`config.mk`:
```
export PLATFORM = ihp-sg13g2
export DESIGN_NAME = mux_arb_reg
export DESIGN_NICKNAME = d
export VERILOG_FILES = /design/src/rtl/mux_arb_reg.sv
export SDC_FILE = /design/constraint.sdc
export NUM_CORES = 1
export LEC_CHECK = 0
export ABC_CLOCK_PERIOD_IN_PS = 1440
export BUFFER_PORTS_ARGS = -buffer_cell sg13g2_buf_2
export CAP_MARGIN = 20
export CORE_AREA = 20 20 83 86
export DETAILED_ROUTE_END_ITERATION = 10
export DIE_AREA = 0 0 103 106
export PLACE_DENSITY = 0.72
export SLEW_MARGIN = 10
export SYNTH_ARGS = -nofsm -noshare
export SYNTH_HDL_FRONTEND = slang
export SYNTH_SLANG_ARGS = --single-unit
```
`constraint.sdc`:
```
create_clock -name clk -period 1.44 [get_ports clk]
set_clock_uncertainty 0.2 [all_clocks]
set_input_delay 0.072 -clock clk [delete_from_list [all_inputs] [get_ports clk]]
set_output_delay 0.072 -clock clk [all_outputs]
set_load 0.01 [all_outputs]
```
`src/rtl/mux_arb_reg.sv`:
```
// rtl/mux_arb_reg.sv - NCH-way source mux with direct/round-robin grant and registered output
module mux_arb_reg #(
  parameter int WIDTH     = 8,
  parameter int NCH       = 3,
  parameter int SEL_W     = 2,
  parameter int NARROW_CH = 2,
  parameter int NARROW_W  = 3
) (
  input  logic               clk,
  input  logic               rst_n,
  input  logic               mode,
  input  logic [SEL_W-1:0]   sel,
  input  logic [NCH*WIDTH-1:0] in_data,
  input  logic [NCH-1:0]     in_valid,
  output logic [NCH-1:0]     in_ready,
  output logic [WIDTH-1:0]   out_data,
  output logic [SEL_W-1:0]   out_chan,
  output logic               out_valid,
  input  logic               out_ready
);

  // Upper bits forced to one on the narrow channel; all-zero when NARROW_W == WIDTH.
  localparam logic [WIDTH-1:0] HI_ONES = ~({WIDTH{1'b1}} >> (WIDTH - NARROW_W));

  logic [WIDTH-1:0] out_data_q, out_data_d;
  logic [SEL_W-1:0] out_chan_q, out_chan_d;
  logic             out_valid_q, out_valid_d;
  logic [SEL_W-1:0] rr_ptr_q, rr_ptr_d;

  logic             grant;
  logic [SEL_W-1:0] gidx;
  logic             load;
  logic             xfer_in;
  logic [WIDTH-1:0] gdata;
  int               idx;

  assign load    = !out_valid_q || out_ready;
  assign xfer_in = grant && load;

  // Direct select, or a priority search rotated to start just after rr_ptr.
  always_comb begin
    grant = 1'b0;
    gidx  = '0;
    idx   = 0;
    if (!mode) begin
      for (int k = 0; k < NCH; k++) begin
        if (sel == SEL_W'(k) && in_valid[k]) begin
          grant = 1'b1;
          gidx  = SEL_W'(k);
        end
      end
    end else begin
      for (int off = 1; off <= NCH; off++) begin
        idx = (int'(rr_ptr_q) + off) % NCH;
        if (!grant && in_valid[idx]) begin
          grant = 1'b1;
          gidx  = SEL_W'(idx);
        end
      end
    end
  end

  always_comb begin
    gdata    = '0;
    in_ready = '0;
    for (int k = 0; k < NCH; k++) begin
      if (gidx == SEL_W'(k)) begin
        gdata       = in_data[k*WIDTH +: WIDTH];
        in_ready[k] = xfer_in;
      end
    end
    if (int'(gidx) == NARROW_CH) begin
      gdata = gdata | HI_ONES;
    end
  end

  always_comb begin
    out_data_d  = out_data_q;
    out_chan_d  = out_chan_q;
    out_valid_d = out_valid_q;
    rr_ptr_d    = rr_ptr_q;
    if (xfer_in) begin
      out_data_d  = gdata;
      out_chan_d  = gidx;
      out_valid_d = 1'b1;
      if (mode) begin
        rr_ptr_d = gidx;
      end
    end else if (out_ready) begin
      out_valid_d = 1'b0;
    end
  end

  always_ff @(posedge clk or negedge rst_n) begin
    if (!rst_n) begin
      out_data_q  <= '0;
      out_chan_q  <= '0;
      out_valid_q <= 1'b0;
      rr_ptr_q    <= SEL_W'(NCH - 1);
    end else begin
      out_data_q  <= out_data_d;
      out_chan_q  <= out_chan_d;
      out_valid_q <= out_valid_d;
      rr_ptr_q    <= rr_ptr_d;
    end
  end

  assign out_data  = out_data_q;
  assign out_chan  = out_chan_q;
  assign out_valid = out_valid_q;

endmodule

```
==> metrics, run 1 <==
status=complete, no violations; most common cell in the synthesized netlist=inv_1; register area share after synthesis=43.0%; Slowest Stage Delay on Critical Path=0.23 ns; first-pass GRT wire length=6.04 mm; fin nets=212; DRT iter0 DRCs=80; max-fanout violation count=0; worst path required time=1.17 ns; Slew Limit Fails=0; layout cell share with drive strength beyond 1=32.6%; Core Footprint=3770 um2; routed len/inst=22.8 um; pwr/cell area=473 nW/um2; starting density of the core=39.2%; TritonCTS Buffers=3; CP Launch Type=flop; worst min-delay path category=in -> reg; CTS tree=done; CP bufs+invs=1; final hold vios=0; GP Congestion=0.553; Via Count=969; Min Hold Slack=0.00241 ns; count of cell types in the netlist=19; initial antenna violation count=0; Area contributors post-synth=dfrbpq_1, inv_1, mux2_2, nand4_1, nor2b_1; area leader, netlist=dfrbpq_1; largest net degree at the start of global routing=9; Top delay family on crit path=simple AND/OR/NAND/NOR gates; Vias/cell=5.44; CP Cell Sequence=nand2b_1, a21o_1, nand3_1, and2_2, nor2b_1, buf_2; Ys Warns=1; crit end category=output port; CTS H-tree lvls=1; Root Buffer=buf_2; fin crit share=94.0%; # rows=16; tap cells=0; total gr overflow=0; vias in the first global route=962; port bufs=41; Max-Cap Viols=0; drt first pass iters=4; Ports=47; Post-DP HPWL=3.05 mm; DRT antenna net count=0; Synth Cell Area=1480 um2; Top FF cell, synth=dfrbpq_1; Tightest Pin Transition=0.225 ns; Worst-path clk slew=0.08 ns; Slew HR=91.0%; Commonest cells post-synth=inv_1, dfrbpq_1, nor2b_1, nand4_1; highest clock rate=739 MHz; Pleak=105 nW; Clock Tree Buf Depth=2; CP max-delay cell=dfrbpq_2; critical path class=reg -> out; Syn Nets=131; area share of the leading cell type in the synthesized netlist=43.0%; CP arrival=1.08 ns; min Tclk post-route=1.35 ns; Syn Inst Count=98; Final Total Pwr=1.10 mW; Worst VDD drop=0.00114 V; die height=106 um; Die Area=10900 um2; drt drc=0; total routed wirelength=4.06 mm; die width=103 um; Tot GR Track Use=5.03%; Final setup viols=0; Avg Cell Area, Syn=15.1 um2; Layout area overhead=57.5%; FF+latch count, synth=13; Clock Sinks=13; critical path peak fanout=5; Clk Latency, worst-skew pair=0.17 ns; antenna diode count=0; TNS Setup=0 ns
[cells by family after synthesis]
| group | Yosys count | share of synthesized area, % |
|---|---|---|
| AO/OA/AOI/OAI | 18 | 12.9 |
| AND/OR/NAND/NOR | 38 | 24.4 |
| flip-flops | 13 | 43.0 |
| buffers and inverters | 22 | 10.5 |
| multiplexers | 7 | 9.19 |
[per-layer routing]
| metal | vias to the layer above | track usage, % | wire (um) |
|---|---|---|---|
| Metal5 | - | 0 | 6 |
| Metal1 | 501 | - | - |
| Metal2 | 434 | 12.9 | 2150 |
| Metal4 | 2 | 0 | 88 |
| Metal3 | 32 | 7.93 | 1810 |
[tightest hold or removal path, cell delays in order]
cell and delay [ns]:
buf_2 0.06, and2_1 0.06, nand3b_1 0.04, nand4_1 0.10
[state kept, by name (all words and copies together) (netlist names)]
name       count
out_data       8
out_chan       2
out_valid      1
rr_ptr_q       2
[final timing paths]
| path | from | to | slack, ns | depth (start not counted) |
|---|---|---|---|---|
| max | rr_ptr_q[0]$_DFFE_PN0P_ | in_ready[0] | 0.09 | 6 |
| min | in_data[1] | out_data[1]$_DFFE_PN0P_ | 0.002 | 4 |
| max reg2reg | rr_ptr_q[1]$_DFFE_PN1P_ | out_data[6]$_DFFE_PN0P_ | 0.12 | 7 |
| min reg2reg | out_chan[1]$_DFFE_PN0P_ | out_chan[1]$_DFFE_PN0P_ | 0.11 | 2 |
| max in group asynchronous | rst_n | out_data[1]$_DFFE_PN0P_ | 0.46 | 3 |
| min in group asynchronous | rst_n | out_data[7]$_DFFE_PN0P_ | 0.28 | 2 |
[stage by stage]
step / utilization, % / instance area (um2) / setup slack, ns / std cells
after detailed placement: 48.9 / 1850 / 0.105 / 142
after floorplan: - / 1480 / 0.183 / 98
after CTS: 60.0 / 2270 / 0.0237 / 170
after global routing: 61.8 / 2330 / -0.0184 / 178
final: 61.8 / 2330 / 0.0870 / 178
after global placement: 48.9 / 1850 / 0.158 / 142
[cells in the final DEF (no fill, tap or decap), drive strengths merged]
cell / instances
a21oi: 4
and2: 6
inv: 20
nand3: 5
dlygate4sd3: 22
a221oi: 1
buf: 59
dfrbpq: 13
a22oi: 6
nand2b: 3
nand4: 7
a21o: 3
o21ai: 4
nor2: 1
nand2: 5
mux2: 7
nand3b: 3
nor2b: 8
dlygate4sd2: 1
[power by group]
part | switching, mW | internal (mW)
Combinational | 0.154 | 0.199
Sequential | 0.0351 | 0.596
Clock | 0.0752 | 0.0441
[repair_timing]
item                                    in CTS  in global routing
endpoints found under the setup margin       2                  6
hold buffers                                23                  0
resized for setup                            2                  5
setup buffers                                1                  8
pin swaps                                    1                  3
hold endpoints to repair                    15                  0
[cell type report]
type	instances	area, um2
Multi-Input combinational cell	63	693
Clock buffer	3	27.2
Timing Repair Buffer	79	862
Inverter	19	103
Fill cell	212	1440
Clock inverter	1	5.44
Sequential cell	13	640
(Power assumes the default switching activity.)
==> run 2: changes to the inputs <==
- CELL_PAD_IN_SITES_DETAIL_PLACEMENT: not set -> 2
- CELL_PAD_IN_SITES_GLOBAL_PLACEMENT: not set -> 2
- CORE_AREA: 20 20 83 86 -> not set
- CORE_ASPECT_RATIO: not set -> 0.8
- CORE_MARGIN: not set -> 20
- CORE_UTILIZATION: not set -> 27
- DIE_AREA: 0 0 103 106 -> not set
- PLACE_DENSITY: 0.72 -> 0.85
==> run 2 against run 1 <==
The flow now finishes with violations (negative hold slack). Power increased by 4.8%. Combinational power increased by 1%. Die area increased by 19%. Count of clock-buffer cells in the layout unchanged. Flip-flop and latch count unchanged. Critical endpoint is now in_ready[1]. Largest cell class unchanged.
==> metrics, run 2 (synthesis gave the netlist of run 1 again) <==
RSZ-0062 raised after global routing=true; tap cells=0 (unchanged); drt first pass iters=4 (unchanged); Slew HR=90.5% (-0.52 points); Worst-path clk slew=0.05 ns (-0.03 ns); routed len/inst=28.0 um (+23%); Tot GR Track Use=5.30% (+0.27 points); Max-Cap Viols=0 (unchanged); Clock Sinks=13 (unchanged); Slew Limit Fails=0 (unchanged); DRT antenna net count=0 (unchanged); Tightest Pin Transition=0.238 ns (+0.0131 ns); initial antenna violation count=0 (unchanged); Ports=47 (unchanged); layout cell share with drive strength beyond 1=32.8% (+0.17 points); final hold vios=1 (+1); CTS tree=done; Clk Latency, worst-skew pair=0.18 ns (about the same); vias in the first global route=1021 (+6.1%); fin crit share=94.2% (+0.20 points); CTS H-tree lvls=1 (unchanged); Slowest Stage Delay on Critical Path=0.23 ns (about the same); GP Congestion=0.571 (+3.1%); failing checks=negative hold slack; die width=123 um (+19%); WL Metal2=2.81 mm (+30%); Clock Tree Buf Depth=2 (unchanged); worst min-delay path category=in -> reg; Min Hold Slack=-0.00279 ns (-0.00520 ns); post-placement cell area=1860 um2 (+0.69%); Via Count=932 (-3.8%); Vias/cell=5.36 (-1.6%); highest clock rate=738 MHz (-0.21%); CP arrival=1.08 ns (about the same); status=finished, violations left; CP max-delay cell=dfrbpq_1; pwr/cell area=501 nW/um2 (+5.9%); Pleak=181 nW (+72%); total routed wirelength=4.87 mm (+20%); # rows=16 (unchanged); starting density of the core=29.7% (-9.6 points); critical path class=reg -> out; worst path required time=1.17 ns (about the same); Post-DP HPWL=3.71 mm (+21%); post-route cell area=2310 um2 (-1.0%); drt drc=0 (unchanged); die height=106 um (+0.22%); Final Total Pwr=1.16 mW (+4.8%); CP Cell Sequence=nand2b_1, o21ai_1, o21ai_1, buf_4, and2_1, buf_2; fillers=336 (+58%); largest net degree at the start of global routing=9 (unchanged); TritonCTS Buffers=3 (unchanged); min Tclk post-route=1.36 ns (+0.00287 ns); antenna diode count=0 (unchanged); most frequent cells in the layout=buf_2, dlygate4sd3_1, inv_1; Final Util=46.2% (-16 points); Layout area overhead=55.9%; DRT iter0 DRCs=38 (-53%); max reg flops=8 (unchanged); crit end category=output port; first-pass GRT wire length=7.44 mm (+23%); most common cell after layout, fill and taps aside=buf_2; max layer used=Metal4; Final setup viols=0 (unchanged); Worst VDD drop=0.00230 V (+100%); Metal3 WL=2.02 mm (+12%); CP most frequent cell=o21ai_1; Core Footprint=4990 um2 (+32%); port bufs=41 (unchanged); Routed Metal4 length=42 um (-52%); Root Buffer=buf_4; max-fanout violation count=0 (unchanged); CP Launch Type=flop; critical path peak fanout=8 (+3); total gr overflow=0 (unchanged); Die Area=13000 um2 (+19%); fin nets=208 (-1.9%)
## run 2: cell types whose count changed in the layout (fill, tap and decap cells not counted), sizes merged
cell / previous run / this run
dlygate4sd2: 1 / 0
buf: 59 / 57
dlygate4sd3: 22 / 21
## run 2: worst paths after layout
check / startpoint / endpoint / slack (ns) / depth (start not counted)
min in group asynchronous: rst_n / out_data[2]$_DFFE_PN0P_ / 0.31 / 2
worst max-delay path: rr_ptr_q[1]$_DFFE_PN1P_ / in_ready[1] / 0.08 / 6
max in group asynchronous: rst_n / out_data[6]$_DFFE_PN0P_ / 0.46 / 3
worst min-delay path: in_data[2] / out_data[2]$_DFFE_PN0P_ / -0.003 / 4
worst min register to register: out_chan[1]$_DFFE_PN0P_ / out_chan[1]$_DFFE_PN0P_ / 0.09 / 2
worst max register to register: rr_ptr_q[1]$_DFFE_PN1P_ / out_data[0]$_DFFE_PN0P_ / 0.14 / 7
## run 2: final cells by class
type	count	area, um2	area share (%)
repair buffers	75	818	35.5
multi-input cells	63	699	30.3
flip-flops and latches	13	639	27.7
inverters	19	103	4.48
clock buffers	3	43.5	1.89
clock inverters	1	5.44	0.236
## run 2: timing repair
action | CTS | global route
setup buffers | 0 | 5
gates resized for setup | 3 | 4
pin swaps | 0 | 1
hold endpoints to repair | 16 | 0
setup endpoints to repair | 2 | 8
hold buffers | 21 | 0
## run 2: routing by layer
layer	global-route usage, %	up-vias
Metal2	15.0	432
Metal1	-	494
Metal4	0	0
Metal3	7.43	6
Metal5	0	-
## run 2: worst max-delay path, delay by kind of cell, from the launching register on
kind | cells | cell delay (ns)
flip-flops | 1 | 0.23
AO/OA/AOI/OAI | 2 | 0.21
buffers and inverters | 2 | 0.25
AND/OR/NAND/NOR | 2 | 0.22
## run 2: stage by stage
stage	setup TNS [ns]	cells	setup WS, ns
floorplan	0	98	0.183
global placement	0	144	0.138
detailed placement	0	144	0.107
CTS	0	169	0.00438
global route	-0.0597	174	-0.0539
finish	0	174	0.0841
## run 2: report_power, final
part           switching (mW)  internal, mW
Sequential             0.0381         0.598
Combinational           0.161         0.196
Clock                  0.0848        0.0792
